File: src/rtl/spi_pkg.sv
// Shared SPI types: the control-word layout, field bit positions, and the
// transaction controller's state encoding.
package spi_pkg;

  // Layout of the 32-bit control word (palabra_control).
  typedef struct packed {
    logic [5:0] rsvd_hi;
    logic [9:0] n_rx_end;
    logic [2:0] rsvd_mid;
    logic [8:0] n_tx_end;
    logic       rsvd_lo;
    logic       all_0s;
    logic       all_1s;
    logic       send;
  } palabra_control_t;

  localparam int CTRL_SEND_BIT = 0;
  localparam int CTRL_ALL1_BIT = 1;
  localparam int CTRL_ALL0_BIT = 2;
  localparam int CTRL_NTX_LSB  = 4;
  localparam int CTRL_NTX_MSB  = 12;
  localparam int CTRL_NRX_LSB  = 16;
  localparam int CTRL_NRX_MSB  = 25;

  localparam logic [7:0] ALL1_BYTE = 8'hFF;
  localparam logic [7:0] ALL0_BYTE = 8'h00;

  typedef enum logic [2:0] {
    IDLE,
    CS_SETUP,
    FETCH,
    START,
    SHIFT,
    NEXT,
    CS_HOLD,
    DONE
  } spi_state_t;

endpackage

File: src/rtl/spi_transaction_ctrl.sv
// Sequences a burst of SPI byte transfers: fetches TX bytes from the data RAM,
// drives the sibling byte shifter, stores RX bytes and reports progress.
module spi_transaction_ctrl
  import spi_pkg::*;
#(
  parameter int DATA_WIDTH = 32,
  parameter int ADDR_WIDTH = 9,
  parameter int CS_DLY     = 2
) (
  input  logic                  clk_i,
  input  logic                  rst_i,
  input  logic [DATA_WIDTH-1:0] ctrl_i,
  output logic                  ctrl_wr_o,
  output logic                  send_o,
  output logic [9:0]            n_rx_end_o,
  output logic [ADDR_WIDTH-1:0] mem_addr_o,
  input  logic [DATA_WIDTH-1:0] mem_rdata_i,
  output logic                  mem_we_o,
  output logic [DATA_WIDTH-1:0] mem_wdata_o,
  output logic                  sh_start_o,
  output logic [7:0]            sh_tx_o,
  input  logic                  sh_done_i,
  input  logic [7:0]            sh_rx_i,
  output logic                  cs_n_o,
  output logic                  busy_o
);

  localparam int DLY_W = (CS_DLY > 1) ? $clog2(CS_DLY) : 1;
  localparam logic [DLY_W-1:0] DLY_LAST = DLY_W'(CS_DLY - 1);

  palabra_control_t ctrl_w;
  assign ctrl_w = palabra_control_t'(ctrl_i[31:0]);

  spi_state_t            state_reg, state_next;
  logic [DLY_W-1:0]      dly_reg, dly_next;
  logic [9:0]            idx_reg, idx_next;
  logic [8:0]            ntx_reg, ntx_next;
  logic                  all1_reg, all1_next;
  logic                  all0_reg, all0_next;
  logic                  cs_n_reg, cs_n_next;
  logic [ADDR_WIDTH-1:0] addr_reg, addr_next;
  logic [7:0]            tx_reg, tx_next;
  logic                  start_reg, start_next;
  logic                  we_reg, we_next;
  logic [DATA_WIDTH-1:0] wdata_reg, wdata_next;
  logic                  cwr_reg, cwr_next;
  logic                  send_reg, send_next;
  logic [9:0]            nrx_reg, nrx_next;

  logic [9:0] idx_inc;
  assign idx_inc = idx_reg + 10'd1;

  always_ff @(posedge clk_i) begin
    if (rst_i) begin
      state_reg <= IDLE;
      dly_reg   <= '0;
      idx_reg   <= '0;
      ntx_reg   <= '0;
      all1_reg  <= 1'b0;
      all0_reg  <= 1'b0;
      cs_n_reg  <= 1'b1;
      addr_reg  <= '0;
      tx_reg    <= '0;
      start_reg <= 1'b0;
      we_reg    <= 1'b0;
      wdata_reg <= '0;
      cwr_reg   <= 1'b0;
      send_reg  <= 1'b0;
      nrx_reg   <= '0;
    end else begin
      state_reg <= state_next;
      dly_reg   <= dly_next;
      idx_reg   <= idx_next;
      ntx_reg   <= ntx_next;
      all1_reg  <= all1_next;
      all0_reg  <= all0_next;
      cs_n_reg  <= cs_n_next;
      addr_reg  <= addr_next;
      tx_reg    <= tx_next;
      start_reg <= start_next;
      we_reg    <= we_next;
      wdata_reg <= wdata_next;
      cwr_reg   <= cwr_next;
      send_reg  <= send_next;
      nrx_reg   <= nrx_next;
    end
  end

  // Pulse outputs are registered on the state exit, so each one is asserted
  // during the following state; the DONE clear write therefore lands on the
  // very edge that returns the FSM to IDLE and the stale send bit is never seen.
  always_comb begin
    state_next = state_reg;
    dly_next   = dly_reg;
    idx_next   = idx_reg;
    ntx_next   = ntx_reg;
    all1_next  = all1_reg;
    all0_next  = all0_reg;
    cs_n_next  = cs_n_reg;
    addr_next  = addr_reg;
    tx_next    = tx_reg;
    start_next = 1'b0;
    we_next    = 1'b0;
    wdata_next = wdata_reg;
    cwr_next   = 1'b0;
    send_next  = send_reg;
    nrx_next   = nrx_reg;
    case (state_reg)
      IDLE: begin
        if (ctrl_w.send) begin
          ntx_next   = ctrl_w.n_tx_end;
          all1_next  = ctrl_w.all_1s;
          all0_next  = ctrl_w.all_0s;
          idx_next   = '0;
          dly_next   = '0;
          cs_n_next  = 1'b0;
          state_next = CS_SETUP;
        end
      end
      CS_SETUP: begin
        if (dly_reg == DLY_LAST) begin
          addr_next  = idx_reg[ADDR_WIDTH-1:0];
          state_next = FETCH;
        end else begin
          dly_next = dly_reg + 1'b1;
        end
      end
      FETCH: state_next = START;
      START: begin
        if (all1_reg)      tx_next = ALL1_BYTE;
        else if (all0_reg) tx_next = ALL0_BYTE;
        else               tx_next = mem_rdata_i[7:0];
        start_next = 1'b1;
        state_next = SHIFT;
      end
      SHIFT: begin
        if (sh_done_i) begin
          we_next    = 1'b1;
          wdata_next = {{(DATA_WIDTH-8){1'b0}}, sh_rx_i};
          cwr_next   = 1'b1;
          send_next  = 1'b1;
          nrx_next   = idx_inc;
          state_next = NEXT;
        end
      end
      NEXT: begin
        if (idx_reg == {1'b0, ntx_reg}) begin
          dly_next   = '0;
          state_next = CS_HOLD;
        end else begin
          idx_next   = idx_inc;
          addr_next  = idx_inc[ADDR_WIDTH-1:0];
          state_next = FETCH;
        end
      end
      CS_HOLD: begin
        if (dly_reg == DLY_LAST) begin
          cs_n_next  = 1'b1;
          cwr_next   = 1'b1;
          send_next  = 1'b0;
          nrx_next   = {1'b0, ntx_reg} + 10'd1;
          state_next = DONE;
        end else begin
          dly_next = dly_reg + 1'b1;
        end
      end
      DONE:    state_next = IDLE;
      default: state_next = IDLE;
    endcase
  end

  assign ctrl_wr_o   = cwr_reg;
  assign send_o      = send_reg;
  assign n_rx_end_o  = nrx_reg;
  assign mem_addr_o  = addr_reg;
  assign mem_we_o    = we_reg;
  assign mem_wdata_o = wdata_reg;
  assign sh_start_o  = start_reg;
  assign sh_tx_o     = tx_reg;
  assign cs_n_o      = cs_n_reg;
  assign busy_o      = (state_reg != IDLE);

  logic unused_bits;
  assign unused_bits = ^{ctrl_w.rsvd_hi, ctrl_w.n_rx_end, ctrl_w.rsvd_mid,
                         ctrl_w.rsvd_lo, mem_rdata_i[DATA_WIDTH-1:8]};

endmodule
File: config.mk
export PLATFORM = ihp-sg13g2
export DESIGN_NAME = spi_transaction_ctrl
export DESIGN_NICKNAME = d
export VERILOG_FILES = /design/src/rtl/spi_pkg.sv /design/src/rtl/spi_transaction_ctrl.sv
export SDC_FILE = /design/constraint.sdc
export NUM_CORES = 1
export LEC_CHECK = 0
export ABC_CLOCK_PERIOD_IN_PS = 1400
export BUFFER_PORTS_ARGS = -buffer_cell sg13g2_buf_2
export CORE_UTILIZATION = 45
export DETAILED_ROUTE_END_ITERATION = 10
export GPL_TIMING_DRIVEN = 0
export PLACE_DENSITY_LB_ADDON = 0.2
export REMOVE_ABC_BUFFERS = 1
export SKIP_CTS_REPAIR_TIMING = 1
export SKIP_LAST_GASP = 1
export SYNTH_ARGS = -nofsm -noshare
export SYNTH_HDL_FRONTEND = slang
export SYNTH_SLANG_ARGS = --single-unit
File: constraint.sdc
create_clock -name clk_i -period 1.4 [get_ports clk_i]
set_input_delay 0.07 -clock clk_i [delete_from_list [all_inputs] [get_ports clk_i]]
set_output_delay 0.07 -clock clk_i [all_outputs]
set_load 0.01 [all_outputs]
==> reports/qor.yml, run 1 <==
outcome: "complete, but fails checks"
violations: "max-fanout violations"
powerDensity_mw_per_mm2: 494
preCtsSetupSlack_ns: -0.261
drc: 0
crit_type: "reg2reg"
slew_headroom_pct: 90.1
drt_iter0_drc: 187
setup_tns_ns: 0
numCtsBuffers: 17
pin_count: 140
chipWidth_um: 161
n_tap_cell: 0
crit_family: "simple AND/OR/NAND/NOR gates"
wirelength_um: 15300
cp_slowest_cell: "nand4_1"
hold_violations: 0
synth-seq-cells: 65
final_common_cell: "buf_2"
htreeDepth: 4
tritoncts: "built"
cts_max_path_buffers: 2
ys.warnings.count: 1
layout-drive-gt1-share_pct: 18.8
layout_common_cells: "buf_2 (81), tiehi (65), dfrbpq_1 (63)"
worstPathArrival_ns: 1.57
antenna_found_initial: 0
dpl_cell_area_mm2: 0.00807
crit_buf_inv: 1
critPathMaxStageDelay_ns: 0.24
max_clock_freq_ghz: 0.735
ys_types: 33
cellLeakagePower_nw: 453
crit_chain: "buf_4 -> and4_2 -> nand4_1 -> xnor2_1 -> a221oi_1 -> nor2_1"
clk_pin_slew_ns: 0.04
min_path_type: "in2reg"
tightest_slew_ns: 0.249
root_buffer: "buf_4"
grt_usage_pct: 7.81
grt_pass1_wl_um: 23200
die-area_mm2: 0.0260
fp.dieH_um: 161
grt_pass1_vias: 3484
fin_worst_skew_ns: 0.00601
core_mm2: 0.0157
peakVddDrop_uv: 7910
critPathCaptureType: "flop"
slew_violations: 0
rsz0062_at_grt: "true"
clk_latency_ns: 0.33
final_area_mm2: 0.00914
postLayoutSetupSlackWorst_ns: 0.0403
critPathLaunchType: "flop"
grt-ovfl-total: 0
required_ns: 1.61
max_cap_viol_count: 0
synth_seq_area_share_pct: 44.3
layout_worst_path_cycle_share_pct: 97.1
syn_inst: 473
antenna_cells: 0
finalCriticalPeriod_ns: 1.36
io_buffers: 71
place_congestion: 0.528
initial_core_util_pct: 45.8
cp_max_fo: 8
setup_violations: 0
drv_fanout: 1
grt_max_degree: 17
fp-row-count: 33
synth.avg_cell_area_um2: 15.2
synth_area_mm2: 0.00719
post_drt_via_cell_ratio: 5.37
place_hpwl_um: 11600
hold_ws_ns: 0.0247
vias: 3622
wl_per_cell_um: 22.8
area_growth_pct: 27.1
nets: 736
drt_first_pass_iters: 4
clock-sinks: 65
drtAntennaViolNets: 0
through the flow:
stage / std cells / utilization, % / power (mW)
5_1_grt: 674 / 58.2 / 4.68
3_3_place_gp: 559 / 49.5 / 2.95
4_1_cts: 633 / 54.4 / 4.46
3_5_place_dp: 601 / 51.4 / 2.98
2_1_floorplan: 488 / - / 2.83
6_report: 674 / 58.2 / 4.51
cells in the mapped netlist, drive strengths merged:
cell type / n / share of area, %
o21ai: 23 / 2.9
nand3: 17 / 2.1
dfrbpq: 65 / 44
tielo: 1 / 0.10
or2: 1 / 0.13
nor2b: 22 / 2.8
and3: 3 / 0.53
a21oi: 44 / 5.6
tiehi: 1 / 0.10
nand2b: 5 / 0.63
mux2: 5 / 1.3
nand3b: 5 / 0.88
nor2: 26 / 2.6
or4: 1 / 0.20
xnor2: 23 / 4.6
nor4: 12 / 2.1
nor3: 42 / 6.3
and2: 7 / 0.88
inv: 7 / 0.53
a22oi: 6 / 0.91
xor2: 9 / 1.8
a221oi: 2 / 0.40
nand2: 59 / 6.0
buf: 72 / 9.8
or3: 1 / 0.18
nand4: 10 / 1.5
and4: 4 / 0.81
metal layers:
layer | vias to the layer above | wire (um) | track usage, %
Metal5 | - | 16 | 0
Metal3 | 95 | 6240 | 11.5
Metal2 | 1595 | 8470 | 20.9
Metal1 | 1930 | - | -
Metal4 | 2 | 608 | 0
final timing paths:
check	startpoint	to	slack (ns)	depth (start not counted)
worst max-delay path	idx_reg[0]	n_rx_end_o[9]	0.04	6
worst min-delay path	mem_rdata_i[3]	sh_tx_o[3]	0.02	4
worst max register to register	idx_reg[0]	n_rx_end_o[9]	0.04	6
worst min register to register	n_rx_end_o[7]	n_rx_end_o[7]	0.29	2
logic make-up (layout without fill, tap and decap cells):
family                    after synthesis  after routing  synth area share [%]
xor gates and xnor gates               32             32                  6.46
DFF                                    65             65                  44.3
muxes                                   5              5                  1.26
and+or+nand+nor                       215            215                  27.7
other                                   2             89                 0.202
buffers and inverters                  79            193                  10.3
AOI/OAI and AO/OA                      75             75                  9.77
where the power goes:
part	switching (mW)	internal, mW	total [mW]
combinational	0.238	0.190	0.428
clock	0.576	0.892	1.47
sequential	0.0377	2.58	2.62
area by class of cell:
cell class | instances | area (um^2)
fill | 876 | 6550
multi-input combinational | 327 | 3290
sequential | 65 | 3190
timing repair buffer | 154 | 1500
tie | 89 | 646
clock buffer | 17 | 392
clock inverter | 15 | 81.6
inverter | 7 | 38.1
worst reg2reg max path: stages, from the launching register on:
cell      delay, ns
dfrbpq_2       0.23
buf_4          0.14
and4_2         0.22
nand4_1        0.24
xnor2_1        0.17
a221oi_1       0.18
nor2_1         0.06
Power figures use the tool's default switching activity.
==> run 2, diff against run 1 <==
--- a/config.mk
+++ b/config.mk
@@ -8,12 +8,12 @@
 export ABC_CLOCK_PERIOD_IN_PS = 1400
 export BUFFER_PORTS_ARGS = -buffer_cell sg13g2_buf_2
 export CORE_UTILIZATION = 45
+export CTS_BUF_LIST = sg13g2_buf_8
 export DETAILED_ROUTE_END_ITERATION = 10
 export GPL_TIMING_DRIVEN = 0
 export PLACE_DENSITY_LB_ADDON = 0.2
 export REMOVE_ABC_BUFFERS = 1
 export SKIP_CTS_REPAIR_TIMING = 1
-export SKIP_LAST_GASP = 1
 export SYNTH_ARGS = -nofsm -noshare
 export SYNTH_HDL_FRONTEND = slang
 export SYNTH_SLANG_ARGS = --single-unit
==> run 2 against run 1 <==
- the run still ends with max-fanout violations unresolved
- worst setup slack improved by 0.014 ns
- die area did not move
- hold slack got worse by 0.010 ns
- sequential power barely moved
- critical endpoint unchanged
- clock skew fell by 0.00060 ns
- maximum frequency rose by 1.1%
- sequential share of layout area rose by 1.1 points
==> reports/qor.yml, run 2 (synthesized netlist as in run 1, its figures left out) <==
worstHoldPathCells: 3
htreeDepth: 4
numCtsBuffers: 17
slew_headroom_pct: 89.1
route.metal4.wl_um: 614
cp_max_fo: 8
layout_common_cells: "buf_2 (81), tiehi (65), nand2_1 (59), dfrbpq_1 (59), buf_1 (47)"
violations: "max-fanout violations"
antenna_cells: 0
grt_usage_pct: 7.81
layout-drive-gt1-share_pct: 19.8
vias: 3574
wl_per_cell_um: 23.2
grt_max_degree: 17
drt_first_pass_iters: 4
crit_type: "reg2reg"
grt_pass1_wl_um: 23200
critPathMaxStageDelay_ns: 0.24
required_ns: 1.51
reg2regPathDepth: 6
drv_fanout: 1
max_clock_freq_ghz: 0.743
critPathLaunchType: "flop"
layout_worst_path_cycle_share_pct: 96.1
fin_util_pct: 56.6
clock-sinks: 65
cp_num_cells: 6
n_tap_cell: 0
postLayoutSetupSlackWorst_ns: 0.0545
die-area_mm2: 0.0260
tritoncts: "built"
initial_core_util_pct: 45.8
chipWidth_um: 161
powerDensity_mw_per_mm2: 508
crit_chain: "buf_4 -> and4_2 -> nand4_1 -> xnor2_1 -> a221oi_1 -> nor2_1"
power.total_mw: 4.51
wl_metal2_um: 8370
setup_violations: 0
metal3_length_um: 6270
io_buffers: 71
crit_buf_inv: 1
drtAntennaViolNets: 0
highest_layer: "Metal5"
post_drt_via_cell_ratio: 5.44
cts_max_path_buffers: 2
max_cap_viol_count: 0
fin_worst_skew_ns: 0.00541
drc: 0
critPathCaptureType: "flop"
hold_ws_ns: 0.0143
grt-ovfl-total: 0
nets: 719
slew_violations: 0
grt_pass1_vias: 3490
preCtsSetupSlack_ns: -0.261
clk_latency_ns: 0.22
fp-row-count: 33
clk_pin_slew_ns: 0.03
finalCriticalPeriod_ns: 1.35
worstPathArrival_ns: 1.45
hold_violations: 0
fp.dieH_um: 161
area_growth_pct: 23.6
root_buffer: "buf_8"
drt_iter0_drc: 175
place_congestion: 0.528
pin_count: 140
wirelength_um: 15300
tightest_slew_ns: 0.274
cp_slowest_cell: "dfrbpq_2"
core_mm2: 0.0157
antenna_found_initial: 0
final_common_cell: "buf_2"
place_hpwl_um: 11600
cellLeakagePower_nw: 462
outcome: "complete, but fails checks"
min_path_type: "in2reg"
crit_family: "simple AND/OR/NAND/NOR gates"
setup_tns_ns: 0
peakVddDrop_uv: 10100
-- run 2: cell count changes in the layout (fill, tap and decap cells not counted) --
| cell | delta |
|---|---|
| and4_1 | +1 |
| and4_2 | -1 |
| buf_4 | -2 |
| buf_8 | +1 |
| dfrbpq_1 | -4 |
| dfrbpq_2 | +4 |
| dlygate4sd3_1 | -16 |
| nand2b_1 | -1 |
| nand2b_2 | +1 |
-- run 2: final timing paths --
| check | from | slack, ns | endpoint |
|---|---|---|---|
| setup / recovery | idx_reg[0] | 0.05 | n_rx_end_o[9] |
| hold / removal | ctrl_i[6] | 0.01 | ntx_reg[2] |
| setup reg to reg | idx_reg[0] | 0.05 | n_rx_end_o[9] |
| hold reg to reg | n_rx_end_o[7] | 0.29 | n_rx_end_o[7] |
-- run 2: worst register-to-register path, stage delays in order (launching register included) --
cell      delay (ns)
dfrbpq_2        0.24
buf_4           0.14
and4_2          0.22
nand4_1         0.22
xnor2_1         0.17
a221oi_1        0.18
nor2_1          0.06
-- run 2: per-layer routing --
layer   up-vias  global-route usage (%)
Metal1     1896                       -
Metal5        -                       0
Metal2     1578                    20.8
Metal4        2                  0.0874
Metal3       98                    11.5
-- run 2: area by class of cell --
class	count	area, um^2
tie	89	646
timing repair buffer	137	1220
inverter	7	38.1
fill	906	6810
sequential	65	3200
multi-input combinational	327	3300
clock buffer	17	401
clock inverter	15	81.6
-- run 2: metrics by stage --
stage | instances | area (um^2)
final | 657 | 8880
after global routing | 657 | 8880
after floorplan | 488 | 7120
after CTS | 633 | 8550
after detailed placement | 601 | 8070
after global placement | 559 | 7760
-- run 2: power breakdown --
group	internal, mW	switching [mW]	total [mW]
Combinational	0.160	0.234	0.394
Clock	0.915	0.580	1.49
Sequential	2.58	0.0373	2.62
Total	3.66	0.851	4.51
==> run 3, diff against run 2 <==
--- a/config.mk
+++ b/config.mk
@@ -7,6 +7,7 @@
 export LEC_CHECK = 0
 export ABC_CLOCK_PERIOD_IN_PS = 1400
 export BUFFER_PORTS_ARGS = -buffer_cell sg13g2_buf_2
+export CORE_MARGIN = 22
 export CORE_UTILIZATION = 45
 export CTS_BUF_LIST = sg13g2_buf_8
 export DETAILED_ROUTE_END_ITERATION = 10
==> run 3 against run 2 <==
- the run still ends with max-fanout violations unresolved
- worst setup slack got worse by 0.013 ns
- sequential power about the same
- maximum frequency decreased by 0.92%
- first-iteration DRC count down 14%
- largest cell class unchanged
==> reports/qor.yml, run 3 (synthesized netlist as in run 1, its figures left out) <==
pwr-share-seq_pct: 58.0
regArea_mm2: 0.00319
layout_worst_path_cycle_share_pct: 97.0
required_ns: 1.49
hold_violations: 0
drtAntennaViolNets: 0
antenna_found_initial: 0
max_clock_freq_ghz: 0.736
critPathLaunchType: "flop"
clock-sinks: 65
root_buffer: "buf_8"
slew_violations: 0
switchingPower_mw: 0.837
drv_fanout: 1
fin_worst_skew_ns: 0.0123
multiInputGateArea_mm2: 0.00329
combPwrFrac_pct: 9.3
layout-drive-gt1-share_pct: 20.1
die-area_mm2: 0.0290
critPathCaptureType: "flop"
tightest_slew_ns: 0.239
postLayoutSetupSlackWorst_ns: 0.0420
grt-ovfl-total: 0
dpl_cell_area_mm2: 0.00807
final_common_cell: "buf_2"
wl_per_cell_um: 23.2
clk_pin_slew_ns: 0.03
min_path_type: "in2reg"
grt_usage_pct: 6.94
grt_pass1_wl_um: 22800
r2r-end: "idx_reg[6]"
pin_count: 140
r2r-start: "state_reg[2]"
io_buffers: 71
cts_max_path_buffers: 2
place_congestion: 0.550
area_growth_pct: 24.8
clk_latency_ns: 0.23
outcome: "complete, but fails checks"
antenna_cells: 0
htreeDepth: 4
drc: 0
numCtsBuffers: 17
p_clk_share_pct: 32.7
drt_first_pass_iters: 4
initial_core_util_pct: 45.6
grt_max_degree: 17
violations: "max-fanout violations"
fill_cells: 898
worstPathArrival_ns: 1.45
rrSetupSlack_ns: 0.04
whs_endpoint: "ntx_reg[8]"
nets: 719
preCtsSetupSlack_ns: -0.373
cellLeakagePower_nw: 464
place_hpwl_um: 11800
switching_share_pct: 18.5
slew_headroom_pct: 90.5
hold_start: "ctrl_i[12]"
wirelength_um: 15200
worstHoldPathCells: 3
finalCriticalPeriod_ns: 1.36
fp.dieH_um: 170
tritoncts: "built"
peakVddDrop_uv: 12600
cp_max_fo: 8
post_drt_via_cell_ratio: 5.47
power.total_mw: 4.52
vias: 3593
layout_common_cells: "buf_2 (79), tiehi (65), dfrbpq_1 (62)"
intPower_mw: 3.68
chipWidth_um: 170
fp-row-count: 33
reg2regPathDepth: 9
max_cap_viol_count: 0
setup_violations: 0
powerDensity_mw_per_mm2: 503
core_mm2: 0.0157
n_tap_cell: 0
grt_pass1_vias: 3578
final_area_mm2: 0.00897
drt_iter0_drc: 150
crit_type: "reg2reg"
[run 3: cell types whose count changed in the layout (fill, tap and decap cells not counted), sizes merged]
cell,delta
buf,-6
dlygate4sd3,+6
[run 3: per-stage QoR]
stage / setup TNS (ns) / cells / utilization, % / hold slack (ns)
6_report: 0 / 657 / 57.0 / 0.0169
5_1_grt: -0.219 / 657 / 57.0 / 0.000475
4_1_cts: -5.00 / 634 / 54.3 / 0.000971
3_5_place_dp: -4.62 / 602 / 51.3 / 0.244
3_3_place_gp: -6.42 / 559 / 49.3 / 0.241
2_1_floorplan: -0.0790 / 488 / - / 0.123
[run 3: worst max-delay path by stage]
stage / start / end / slack [ns] / cells after the start
finish: state_reg[2] / idx_reg[6] / 0.04 / 9
global route: state_reg[2] / idx_reg[6] / -0.04 / 9
CTS: state_reg[2] / idx_reg[6] / -0.39 / 9
detailed placement: state_reg[2] / idx_reg[6] / -0.37 / 9
global placement: state_reg[2] / mem_addr_o[7] / -0.44 / 5
floorplan: state_reg[2] / mem_addr_o[7] / -0.04 / 5
[run 3: routing by layer]
metal	wire [um]	part of all wire [%]	up-vias	global-route usage, %
Metal5	0	0	-	0
Metal4	519	3.4	0	0
Metal3	6760	44	90	11.3
Metal2	7940	52	1611	17.2
Metal1	-	-	1892	-
[run 3: power by group through the flow]
stage,logic (mW),clock network [mW],registers [mW]
2_1_floorplan,0.192,0,2.64
3_3_place_gp,0.301,0,2.65
3_5_place_dp,0.339,0,2.64
4_1_cts,0.340,1.50,2.62
5_1_grt,0.462,1.58,2.62
6_report,0.419,1.48,2.62
[run 3: area by class of cell]
cell class | instances | area share (%)
multi-input cells | 327 | 36.7
flip-flops and latches | 65 | 35.6
clock inverters | 15 | 0.910
clock buffers | 17 | 4.47
inverters | 7 | 0.425
repair buffers | 137 | 14.7
tie cells | 89 | 7.20
[run 3: critical path, stage by stage (launching register included)]
cell and delay, ns:
dfrbpq_2 0.24, buf_2 0.15, inv_1 0.13, nand3_1 0.07, buf_4 0.10, buf_4 0.12
nand4_1 0.15, buf_4 0.13, a22oi_1 0.09, o21ai_1 0.06
